==> src/rtl/display_pkg.sv <==
// Shared definitions for the framebuffer double-buffer controller:
// address field widths, controller state encoding and the default {row, col} address type.
package display_pkg;

    // Width of the row field for a given number of display rows.
    function automatic int row_width(input int rows);
        return (rows > 1) ? $clog2(rows) : 1;
    endfunction

    // Width of the column field for a given number of pixels per row.
    function automatic int col_width(input int columns);
        return (columns > 1) ? $clog2(columns) : 1;
    endfunction

    // Full pixel address width: {row, col}.
    function automatic int addr_width(input int rows, input int columns);
        return row_width(rows) + col_width(columns);
    endfunction

    typedef enum logic [1:0] {
        IDLE    = 2'd0,
        PENDING = 2'd1,
        CLEAR   = 2'd2
    } fb_state_e;

    localparam int DEF_ROWS    = 8;
    localparam int DEF_COLUMNS = 32;
    localparam int DEF_RW      = row_width(DEF_ROWS);
    localparam int DEF_CW      = col_width(DEF_COLUMNS);

    // Pixel address for the default panel size; row is the upper field.
    typedef struct packed {
        logic [DEF_RW-1:0] row;
        logic [DEF_CW-1:0] col;
    } fb_addr_t;

endpackage

==> src/rtl/fb_sweep_counter.sv <==
// Nested row/column address counter used to sweep a whole bank one pixel per cycle.
// start_i rewinds to {0,0}; step_i advances col first, then row; last_o flags the final pixel.
module fb_sweep_counter
    import display_pkg::*;
#(
    parameter int ROWS    = 8,
    parameter int COLUMNS = 32,
    localparam int RW     = row_width(ROWS),
    localparam int CW     = col_width(COLUMNS),
    localparam int AW     = RW + CW
) (
    input  logic          clk,
    input  logic          rst_n,
    input  logic          start_i,
    input  logic          step_i,
    output logic [AW-1:0] addr_o,
    output logic          last_o
);

    localparam logic [RW-1:0] ROW_LAST = RW'(ROWS - 1);
    localparam logic [CW-1:0] COL_LAST = CW'(COLUMNS - 1);

    logic [RW-1:0] row_q;
    logic [CW-1:0] col_q;

    // Row/column counter: rewind on start, otherwise advance one pixel per step.
    always_ff @(posedge clk or negedge rst_n) begin
        if (!rst_n) begin
            row_q <= '0;
            col_q <= '0;
        end else if (start_i) begin
            row_q <= '0;
            col_q <= '0;
        end else if (step_i) begin
            if (col_q == COL_LAST) begin
                col_q <= '0;
                row_q <= (row_q == ROW_LAST) ? '0 : row_q + 1'b1;
            end else begin
                col_q <= col_q + 1'b1;
            end
        end
    end

    assign addr_o = {row_q, col_q};
    assign last_o = (row_q == ROW_LAST) && (col_q == COL_LAST);

endmodule

==> src/rtl/framebuffer_swap_ctrl.sv <==
// Double-buffer controller between the renderer and the display driver.
// Renderer writes go to the back bank; a commit waits for the driver's safe_flip pulse,
// swaps banks, acknowledges, and optionally zero-fills the new back bank before reopening writes.
//
// Write handshake: a write transfers on a cycle where wr_valid && wr_ready are both high;
// wr_ready depends only on state (high in IDLE), never on wr_valid. Out-of-range addresses
// still transfer but produce no BRAM write.
module framebuffer_swap_ctrl
    import display_pkg::*;
#(
    parameter int ROWS       = 8,
    parameter int COLUMNS    = 32,
    parameter int BITDEPTH   = 8,
    parameter bit AUTO_CLEAR = 1'b1,
    localparam int RW        = row_width(ROWS),
    localparam int CW        = col_width(COLUMNS),
    localparam int AW        = RW + CW
) (
    input  logic                clk,
    input  logic                rst_n,
    input  logic                safe_flip,
    input  logic                wr_valid,
    output logic                wr_ready,
    input  logic [AW-1:0]       wr_addr,
    input  logic [BITDEPTH-1:0] wr_data,
    input  logic                commit_req,
    output logic                commit_ack,
    output logic                front_sel,
    output logic                fb_we,
    output logic                fb_bank,
    output logic [AW-1:0]       fb_waddr,
    output logic [BITDEPTH-1:0] fb_wdata,
    output logic                busy,
    output logic [15:0]         flip_count,
    output fb_state_e           state_dbg
);

    localparam int RW1 = RW + 1;
    localparam int CW1 = CW + 1;
    localparam logic [RW:0] ROWS_LIM = RW1'(ROWS);
    localparam logic [CW:0] COLS_LIM = CW1'(COLUMNS);

    fb_state_e             state_q;
    logic                  front_q;
    logic                  ack_q;
    logic                  we_q;
    logic                  bank_q;
    logic [AW-1:0]         waddr_q;
    logic [BITDEPTH-1:0]   wdata_q;
    logic [15:0]           count_q;

    logic                  in_range;
    logic                  sweep_start;
    logic                  sweep_step;
    logic [AW-1:0]         sweep_addr;
    logic                  sweep_last;

    assign in_range = ({1'b0, wr_addr[AW-1:CW]} < ROWS_LIM) &&
                      ({1'b0, wr_addr[CW-1:0]}  < COLS_LIM);

    // The sweep rewinds at the flip edge so the first CLEAR cycle targets {0,0}.
    assign sweep_start = (state_q == PENDING) && safe_flip;
    assign sweep_step  = (state_q == CLEAR);

    fb_sweep_counter #(
        .ROWS    (ROWS),
        .COLUMNS (COLUMNS)
    ) u_sweep (
        .clk     (clk),
        .rst_n   (rst_n),
        .start_i (sweep_start),
        .step_i  (sweep_step),
        .addr_o  (sweep_addr),
        .last_o  (sweep_last)
    );

    // Controller FSM with registered BRAM write port, ack pulse, bank select and flip counter.
    always_ff @(posedge clk or negedge rst_n) begin
        if (!rst_n) begin
            state_q <= IDLE;
            front_q <= 1'b0;
            ack_q   <= 1'b0;
            we_q    <= 1'b0;
            bank_q  <= 1'b1;
            waddr_q <= '0;
            wdata_q <= '0;
            count_q <= '0;
        end else begin
            ack_q <= 1'b0;
            we_q  <= 1'b0;
            case (state_q)
                IDLE: begin
                    if (wr_valid && in_range) begin
                        we_q    <= 1'b1;
                        bank_q  <= ~front_q;
                        waddr_q <= wr_addr;
                        wdata_q <= wr_data;
                    end
                    // A write in the commit cycle is still part of the committed frame.
                    if (commit_req) begin
                        state_q <= PENDING;
                    end
                end
                PENDING: begin
                    if (safe_flip) begin
                        front_q <= ~front_q;
                        ack_q   <= 1'b1;
                        count_q <= count_q + 16'd1;
                        state_q <= AUTO_CLEAR ? CLEAR : IDLE;
                    end
                end
                CLEAR: begin
                    // front_q already points at the new front, so ~front_q is the new back bank.
                    we_q    <= 1'b1;
                    bank_q  <= ~front_q;
                    waddr_q <= sweep_addr;
                    wdata_q <= '0;
                    if (sweep_last) begin
                        state_q <= IDLE;
                    end
                end
                default: state_q <= IDLE;
            endcase
        end
    end

    assign wr_ready   = (state_q == IDLE);
    assign busy       = (state_q != IDLE);
    assign commit_ack = ack_q;
    assign front_sel  = front_q;
    assign fb_we      = we_q;
    assign fb_bank    = bank_q;
    assign fb_waddr   = waddr_q;
    assign fb_wdata   = wdata_q;
    assign flip_count = count_q;
    assign state_dbg  = state_q;

endmodule

==> config.mk <==
export PLATFORM = asap7
export DESIGN_NAME = framebuffer_swap_ctrl
export DESIGN_NICKNAME = d
export VERILOG_FILES = /design/src/rtl/display_pkg.sv /design/src/rtl/fb_sweep_counter.sv /design/src/rtl/framebuffer_swap_ctrl.sv
export SDC_FILE = /design/constraint.sdc
export NUM_CORES = 1
export LEC_CHECK = 0
export BUFFER_PORTS_ARGS = -buffer_cell BUFx2_ASAP7_75t_R
export CAP_MARGIN = 20
export CORE_UTILIZATION = 54
export CORNER = TC
export CTS_CLUSTER_DIAMETER = 15
export DETAILED_ROUTE_END_ITERATION = 10
export GPL_ROUTABILITY_DRIVEN = 1
export PLACE_DENSITY_LB_ADDON = 0.25
export SYNTH_ARGS = -nofsm -noshare
export SYNTH_HDL_FRONTEND = slang
export SYNTH_SLANG_ARGS = --single-unit
==> constraint.sdc <==
# times in ps, capacitances in fF
create_clock -name clk -period 320 [get_ports clk]
set_clock_uncertainty 15 [all_clocks]
set_input_delay 0 -clock clk [delete_from_list [all_inputs] [get_ports clk]]
set_output_delay 0 -clock clk [all_outputs]
set_load 5 [all_outputs]
==> results_dict.tcl, run 1 <==
set metrics [dict create \
    vdd_drop_max_mv 4.10 \
    grt_busiest_layer "M3" \
    ant_nets 0 \
    drt_iter0_drc 33 \
    port_buffers 60 \
    reg2reg_to "flip_count[13]" \
    r2r_cells 4 \
    postLayoutCoreUtil_pct 77.9 \
    ctsLongestPathBuffers 2 \
    cp-start-kind "flop" \
    avgSynthCellArea_sq_um 0.149 \
    path_buf_inv 0 \
    gp_congestion 0.508 \
    min_period_ps 291 \
    grt_pass1_vias 2472 \
    slowest_stage "DFFASRHQNx1" \
    min_to "u_sweep.row_q[1]" \
    synth-warning-count 1 \
    use_m4_pct 2.40 \
    clkSinkCount 46 \
    rrSetupSlack_ps 29 \
    outcome "finished, final reports clean" \
    design_area_sq_um 45.1 \
    timing.final.crit_share_pct 90.9 \
    dp_cells 375 \
    track_usage_pct 9.43 \
    num-nets-final 409 \
    crit_chain "OR4x1 -> OR5x1 -> OR3x1 -> XNOR2x2" \
    synth.area.top_cells "DFFASRHQNx1, XNOR2x2, INVx1, AND3x1, OR3x1" \
    dpl-instance-area_sq_um 40.1 \
    wl_um 696 \
    crit_path_max_incr_delay_ps 72 \
    post-cts-setup-buffer-count 0 \
    grtUsagem2_pct 19.1 \
    seq_area_sq_um 17.4 \
    start_util_pct 55.6 \
    synth_top_area_share_pct 54.1 \
    slew_headroom_pct 60.0 \
    cts_resized 0 \
    critPathArrivalTime_ps 314 \
    firstDrtPassIters 2 \
    p_leak_nw 31.7 \
    reg2reg_from "flip_count[5]" \
    yosysTopAreaCell "DFFASRHQNx1" \
    drc 0 \
    core_area_sq_um 58.0 \
    die_h_um 9.73 \
    fp.dieW_um 9.73 \
    ys_seq_area_share_pct 54.1 \
    switching_share_pct 43.8 \
    num_vias 2598 \
    ys_seq_elements 46 \
    ios 61 \
    multiInputGateArea_sq_um 12.0 \
    p_switching_mw 0.304 \
    synth_area_sq_um 32.3 \
    comb_power_share_pct 55.2 \
    worstPathRequired_ps 343 \
    dp_hpwl_um 460 \
    seq_power_share_pct 34.6 \
    synth_cell_types 22 \
    pre_cts_ws_ps 36.8 \
    grt_max_degree 30 \
    cp_max_fo 5 \
    num_rows 28 \
    crit_type "flop to flop" \
    drive_gt1_share_pct 44.1 \
    num_antenna_cells 0 \
    synthToLayoutAreaGrowth_pct 40.0 \
    hold_viol 0 \
    final_common_cell "BUFx2" \
    cts_tree "built" \
    crit_path_end_kind "flop" \
    m3_usage_pct 20.6 \
    min_from "safe_flip" \
    wl_per_cell_um 1.57 \
    synth_cells 217 \
    maxCapViolCount 0 \
    hold_slack_ps 5.11 \
    fin_ws_ps 29.0 \
    hold_path_class "primary input to flop" \
    crit_family "simple AND/OR/NAND/NOR gates" \
    power.density_nw_per_um2 15400 \
    p_int_mw 0.390 \
    p_clk_share_pct 10.2 \
    clk_pin_slew_ps 38 \
    dieArea_sq_um 94.6 \
    worst_pin_slew_ps 128 \
    min_path_cells 5 \
    clock_latency_ps 54 \
    finalSetupViolCount 0 \
    rsz0062_at_grt "no" \
    cts_hold_buf 62 \
    grt_pass1_wl_um 1150 \
    gr-total-overflow 0 \
    layout_common_cells "BUFx2, INVx1, DFFASRHQNx1, TIEHIx1, XNOR2x2" \
    power_mw 0.694 \
    cts_buffers 5 \
    cts-root-buf "BUFx2" \
    fillerInstances 257 \
    viasPerCell 5.85 \
    slew_violations 0 \
    fmax_mhz 3440 \
    stdcell_count 444 \
    fin_setup_tns_ps 0 \
    h-tree-depth 2 \
]
==> worst max path at each step <==
stage                  start        endpoint  slack [ps]  cells past startpoint
2_1_floorplan  flip_count[3]  flip_count[14]          35                      4
3_3_place_gp   flip_count[5]  flip_count[14]          47                      4
3_5_place_dp   flip_count[5]  flip_count[14]          37                      4
4_1_cts         state_dbg[1]     fb_waddr[0]          31                      7
5_1_grt         state_dbg[1]     fb_waddr[0]          19                      7
6_report       flip_count[5]  flip_count[13]          29                      4
==> kinds of logic after synthesis <==
| family | after synthesis | synth area share (%) |
|---|---|---|
| AOI/OAI and AO/OA | 36 | 11.8 |
| xor gates and xnor gates | 17 | 8.50 |
| buffers and inverters | 57 | 8.63 |
| DFF | 46 | 54.1 |
| other | 1 | 0.136 |
| and+or+nand+nor | 60 | 16.9 |
==> state kept, by name, summed over array words and instances, names as in the netlist <==
signal         flops
fb_wdata           8
flip_count        16
u_sweep.col_q      5
front_sel          1
u_sweep.row_q      3
commit_ack         1
fb_waddr           8
fb_bank            1
fb_we              1
state_dbg          2
==> cell usage after synthesis <==
cell type and instances:
INVx1 47, DFFASRHQNx1 46, XNOR2x2 15, AND3x1 12, OR3x1 12, AO21x1 11, NOR2x1 11, BUFx2 10
AO32x1 8, OA21x2 8, OR4x1 8, NAND2x1 6, AND2x2 5, OAI21x1 4, OA211x2 3, OR2x2 3
OR5x1 3, AO221x1 1, AOI21x1 1, TIEHIx1 1, XNOR2x1 1, XOR2x2 1
==> routing by layer <==
metal | vias to the layer above | wire length, um | share of wire, %
M4 | 35 | 72 | 10
M5 | 0 | 30 | 4.3
M1 | 992 | - | -
M2 | 1383 | 226 | 32
M6 | 0 | 0 | 0
M3 | 188 | 366 | 53
M7 | - | 0 | 0
==> power by group through the flow <==
stage	logic (mW)	clock network, mW	registers, mW
final	0.383	0.0710	0.240
after global routing	0.399	0.0764	0.242
after CTS	0.380	0.0712	0.240
after detailed placement	0.350	0	0.245
after global placement	0.347	0	0.244
after floorplan	0.260	0	0.245
==> worst register-to-register path, delay by kind of cell, from the launching register on <==
kind	cells	stage delay (ps)
xor+xnor	1	30
flops	1	72
simple gates	3	159
==> final cells by class <==
cell class | count | area share, %
Clock buffer | 7 | 1.13
Inverter | 47 | 4.55
Multi-Input combinational cell | 113 | 26.6
Sequential cell | 46 | 38.6
Tap cell | 56 | 3.62
Tie cell | 46 | 4.46
Timing Repair Buffer | 129 | 21.1
(Power assumes the default switching activity.)
==> inputs of run 2 (changes only) <==
--- a/config.mk
+++ b/config.mk
@@ -7,7 +7,7 @@
 export LEC_CHECK = 0
 export BUFFER_PORTS_ARGS = -buffer_cell BUFx2_ASAP7_75t_R
 export CAP_MARGIN = 20
-export CORE_UTILIZATION = 54
+export CORE_UTILIZATION = 49
 export CORNER = TC
 export CTS_CLUSTER_DIAMETER = 15
 export DETAILED_ROUTE_END_ITERATION = 10
==> constraint.sdc (replaced) <==
# times in ps, capacitances in fF
create_clock -name clk -period 250 [get_ports clk]
set_clock_uncertainty 15 [all_clocks]
set_input_delay 0 -clock clk [delete_from_list [all_inputs] [get_ports clk]]
set_output_delay 0 -clock clk [all_outputs]
set_load 5 [all_outputs]
==> run 2 against run 1 <==
The flow now finishes with violations (negative setup slack). Register-to-register slack worse by 43 ps. Highest routed layer unchanged. Largest cell class unchanged. Critical path type unchanged. First-iteration DRC count is 85% higher. Global-route usage is 0.33 points lower. Die area is 8.1% higher. Critical endpoint unchanged.
==> results_dict.tcl, run 2 (synthesis results as in run 1) <==
set metrics [dict create \
    drt_iter0_drc 61 \
    critPathArrivalTime_ps 289 \
    p_int_mw 0.566 \
    h-tree-depth 2 \
    num-nets-final 443 \
    fillerInstances 306 \
    hold_path_class "primary input to async pin" \
    final_common_cell "BUFx2" \
    fp.dieW_um 10.1 \
    crit_path_max_incr_delay_ps 69 \
    comb_power_share_pct 56.6 \
    grt_max_degree 24 \
    clk_pin_slew_ps 40 \
    finalSetupViolCount 9 \
    failed_checks "negative setup slack" \
    worst_pin_slew_ps 103 \
    p_clk_share_pct 12.5 \
    firstDrtPassIters 4 \
    track_usage_pct 9.10 \
    cts_buffers 5 \
    outcome "finished, violations left" \
    ant_nets 0 \
    cp-start-kind "flop" \
    power_mw 0.976 \
    drive_gt1_share_pct 50.1 \
    wl_per_cell_um 1.56 \
    switching_share_pct 42.0 \
    power.density_nw_per_um2 20000 \
    drc 0 \
    maxCapViolCount 0 \
    p_leak_nw 38.3 \
    stdcell_count 481 \
    slew_headroom_pct 67.9 \
    dp_cells 397 \
    num_antenna_cells 0 \
    gp_congestion 0.545 \
    timing.final.crit_share_pct 105 \
    fin_ws_ps -13.6 \
    crit_path_end_kind "flop" \
    crit_chain "OR4x1 -> OR5x1 -> OR3x1 -> XNOR2x2" \
    clkSinkCount 46 \
    ctsLongestPathBuffers 2 \
    rsz0062_at_grt "yes" \
    synthToLayoutAreaGrowth_pct 51.4 \
    seq_power_share_pct 30.9 \
    grt_pass1_wl_um 1190 \
    fin_setup_tns_ps -79.4 \
    start_util_pct 51.2 \
    min_period_ps 264 \
    gr-total-overflow 0 \
    layout_common_cells "BUFx2, DFFASRHQNx1, TIEHIx1" \
    viasPerCell 5.75 \
    dp_hpwl_um 485 \
    p_switching_mw 0.410 \
    r2r_cells 4 \
    die_h_um 10.1 \
    slowest_stage "DFFASRHQNx1" \
    slew_violations 0 \
    core_area_sq_um 63.0 \
    fmax_mhz 3790 \
    cts_tree "built" \
    grt_pass1_vias 2649 \
    crit_type "flop to flop" \
    num_vias 2767 \
    worstPathRequired_ps 275 \
    hold_viol 0 \
    ios 61 \
    cts-root-buf "BUFx2" \
    dieArea_sq_um 102 \
    largest_register_ffs 16 \
    cp_max_fo 5 \
    wl_um 752 \
    num_rows 29 \
    clock_latency_ps 55 \
    vdd_drop_max_mv 6.01 \
    port_buffers 60 \
]
==> run 2: changes by cell type in the layout (fill, tap and decap cells not counted), moves of 2 or more <==
| cell | delta |
|---|---|
| OR4x1 | -2 |
| BUFx3 | +31 |
| INVx2 | +2 |
| OR4x2 | +2 |
| BUFx6f | +3 |
| INVx1 | -3 |
==> run 2: worst max-delay path, delay by kind of cell, from the launching register on <==
family,cells,cell delay (ps)
XOR/XNOR,1,29
AND/OR/NAND/NOR,3,135
flip-flops,1,69
==> run 2: area by class of cell <==
type / count / area [sq um] / area share [%]
well taps: 58 / 1.69 / 3.46
inverters: 47 / 2.13 / 4.36
flip-flops and latches: 46 / 17.4 / 35.7
tie cells: 46 / 2.01 / 4.12
multi-input cells: 113 / 12.1 / 24.7
clock buffers: 8 / 0.816 / 1.67
repair buffers: 163 / 12.7 / 25.9
==> run 2: path summary, 6_finish.rpt <==
path / startpoint / endpoint / slack (ps)
worst max-delay path: flip_count[5] / flip_count[13] / -14
worst min-delay path: rst_n / flip_count[10] / 3
worst max register to register: flip_count[5] / flip_count[13] / -14
worst min register to register: fb_waddr[0] / fb_waddr[0] / 40
max in group asynchronous: rst_n / fb_bank / 162
min in group clk: commit_req / state_dbg[0] / 4
==> run 2: power groups by stage <==
stage / logic [mW] / registers (mW) / clock network (mW)
2_1_floorplan: 0.335 / 0.313 / 0
3_3_place_gp: 0.480 / 0.307 / 0
3_5_place_dp: 0.484 / 0.308 / 0
4_1_cts: 0.528 / 0.299 / 0.122
5_1_grt: 0.573 / 0.304 / 0.127
6_report: 0.553 / 0.301 / 0.122
==> run 2: metrics by stage <==
step	hold WS, ps	setup slack (ps)	cell area [sq um]	utilization, %
after floorplan	-41.7	-30.1	34.3	-
after global placement	5.35	-6.15	42.0	66.7
after detailed placement	5.59	-8.73	42.0	66.7
after CTS	2.71	-8.77	48.0	76.3
after global routing	1.33	-16.5	48.8	77.5
final	2.99	-13.6	48.8	77.5
==> run 2: repair_timing <==
| action | CTS | global route |
|---|---|---|
| hold buffers | 62 | 0 |
| endpoints found under the setup margin | 24 | 15 |
| setup buffers | 6 | 7 |
| hold endpoints to repair | 47 | 0 |
| pin swaps | 11 | 9 |
| resized for setup | 7 | 4 |
| cloned | 0 | 1 |
==> run 2: per-layer routing <==
metal  global-route usage [%]  wire length, um
M6                          0                0
M7                          0                0
M4                       2.43               73
M3                       20.0              393
M2                       18.6              253
M5                       3.13               32
==> inputs of run 3 (changes only) <==
--- a/config.mk
+++ b/config.mk
@@ -13,6 +13,8 @@
 export DETAILED_ROUTE_END_ITERATION = 10
 export GPL_ROUTABILITY_DRIVEN = 1
 export PLACE_DENSITY_LB_ADDON = 0.25
+export RECOVER_POWER = 50
+export SKIP_CTS_REPAIR_TIMING = 1
 export SYNTH_ARGS = -nofsm -noshare
 export SYNTH_HDL_FRONTEND = slang
 export SYNTH_SLANG_ARGS = --single-unit
==> constraint.sdc (replaced) <==
# times in ps, capacitances in fF
create_clock -name clk -period 250 [get_ports clk]
set_clock_uncertainty 15 [all_clocks]
set_input_delay 25 -clock clk [delete_from_list [all_inputs] [get_ports clk]]
set_output_delay 25 -clock clk [all_outputs]
set_load 5 [all_outputs]
==> run 3 against run 2 <==
The run still ends with negative setup slack unresolved. Clock power decreased by 19%. Sequential power about the same. Worst setup slack got worse by 7.1 ps. First-iteration DRC count increased by 84%. Utilization decreased by 3.3 points. Total power decreased by 1.2%. Final area decreased by 4.2%.
==> results_dict.tcl, run 3 (synthesis results as in run 1) <==
set metrics [dict create \
    clk_pin_slew_ps 41 \
    gp_congestion 0.554 \
    track_usage_pct 8.00 \
    num_antenna_cells 0 \
    failed_checks "negative setup slack" \
    wl_per_cell_um 1.56 \
    ant_nets 0 \
    core_area_sq_um 63.0 \
    grt_pass1_vias 2371 \
    die_h_um 10.1 \
    crit_path_end_kind "flop" \
    design_area_sq_um 46.8 \
    slew_violations 0 \
    clock_latency_ps 56 \
    port_buffers 60 \
    critPathArrivalTime_ps 297 \
    cp-start-kind "flop" \
    cts_tree "built" \
    vdd_drop_max_mv 5.79 \
    ctsLongestPathBuffers 2 \
    firstDrtPassIters 4 \
    fmax_mhz 3700 \
    reg2reg_from "state_dbg[1]" \
    hold_path_class "primary input to flop" \
    finalSetupViolCount 16 \
    crit_path_max_incr_delay_ps 76 \
    viasPerCell 5.81 \
    crit_family "simple AND/OR/NAND/NOR gates" \
    timing.final.crit_share_pct 108 \
    grt_pass1_wl_um 1040 \
    grt_max_degree 26 \
    cp_max_fo 6 \
    slew_headroom_pct 66.4 \
    hold_viol 0 \
    postLayoutCoreUtil_pct 74.2 \
    dpl-instance-area_sq_um 42.1 \
    rrSetupSlack_ps -21 \
    stdcell_count 452 \
    ios 61 \
    power.density_nw_per_um2 20600 \
    num_rows 29 \
    slowest_stage "DFFASRHQNx1" \
    num_vias 2628 \
    r2r_cells 5 \
    min_to "fb_wdata[1]" \
    outcome "finished, violations left" \
    min_from "wr_data[1]" \
    wl_um 703 \
    maxCapViolCount 0 \
    dp_cells 397 \
    worstPathRequired_ps 276 \
    fin_ws_ps -20.6 \
    largest_register_ffs 16 \
    min_path_cells 4 \
    drt_iter0_drc 112 \
    h-tree-depth 2 \
    crit_chain "BUFx3 -> NAND2x2 -> OR4x2 -> OR4x1 -> XNOR2x2" \
    crit_type "flop to flop" \
    hold_slack_ps 3.48 \
    min_period_ps 271 \
    drive_gt1_share_pct 46.7 \
    dieArea_sq_um 102 \
    drc 0 \
    p_leak_nw 36.3 \
    reg2reg_to "flip_count[6]" \
    num-nets-final 414 \
    start_util_pct 51.2 \
    gr-total-overflow 0 \
    power_mw 0.964 \
    rsz0062_at_grt "yes" \
    fp.dieW_um 10.1 \
    final_common_cell "BUFx2" \
    path_buf_inv 1 \
    synthToLayoutAreaGrowth_pct 45.0 \
    worst_pin_slew_ps 108 \
    fillerInstances 339 \
    dp_hpwl_um 485 \
    clkSinkCount 46 \
    cts_buffers 5 \
    cts-root-buf "BUFx2" \
    layout_common_cells "BUFx2, DFFASRHQNx1, TIEHIx1" \
]
## run 3: cell count changes in the layout (fill, tap and decap cells not counted)
cell,previous run,this run
BUFx10,1,0
BUFx2,128,96
BUFx3,38,39
BUFx6f,3,6
BUFx8,1,0
INVx3,0,1
NAND2x1,5,4
NAND2x2,1,2
## run 3: cell type report
type                            instances  area [sq um]  share of cell area [%]
Sequential cell                        46          17.4                    37.3
Multi-Input combinational cell        113          12.1                    25.9
Timing Repair Buffer                  134          10.8                    23.0
Inverter                               47          2.13                    4.55
Tie cell                               46          2.01                    4.30
Tap cell                               58          1.69                    3.62
Clock buffer                            7         0.510                    1.09
Clock inverter                          1        0.0729                   0.156
## run 3: worst max-delay path by stage
stage | depth (start not counted) | slack [ps] | end | from
final | 5 | -21 | flip_count[6] | state_dbg[1]
after global routing | 5 | -24 | flip_count[6] | state_dbg[1]
after CTS | 4 | -51 | wr_ready | state_dbg[0]
after detailed placement | 4 | -9 | flip_count[14] | flip_count[6]
after global placement | 4 | -6 | flip_count[14] | flip_count[6]
after floorplan | 4 | -30 | flip_count[14] | flip_count[3]
## run 3: power by group
| group | switching [mW] | total [mW] | leakage (nW) | internal (mW) |
|---|---|---|---|---|
| clock | 0.0684 | 0.0983 | 0.554 | 0.0299 |
| combinational | 0.312 | 0.565 | 28.3 | 0.253 |
| sequential | 0.0313 | 0.300 | 7.47 | 0.269 |
## run 3: tightest hold or removal path, cell delays in order
cell,delay [ps]
BUFx2,15
BUFx2,17
BUFx2,17
AO32x1,22
## run 3: metrics by stage
| stage | TNS [ps] | setup WS, ps |
|---|---|---|
| after floorplan | -111 | -30.1 |
| after global placement | -21.9 | -6.14 |
| after detailed placement | -46.4 | -8.80 |
| after CTS | -271 | -51.5 |
| after global routing | -231 | -23.9 |
| final | -170 | -20.6 |
## run 3: routing by layer
metal / vias up / track usage, % / wire length, um
M1: 1002 / - / -
M5: 0 / 3.34 / 37
M3: 169 / 16.3 / 353
M2: 1421 / 16.7 / 246
M7: - / 0 / 0
M6: 0 / 0 / 0
M4: 36 / 2.88 / 65
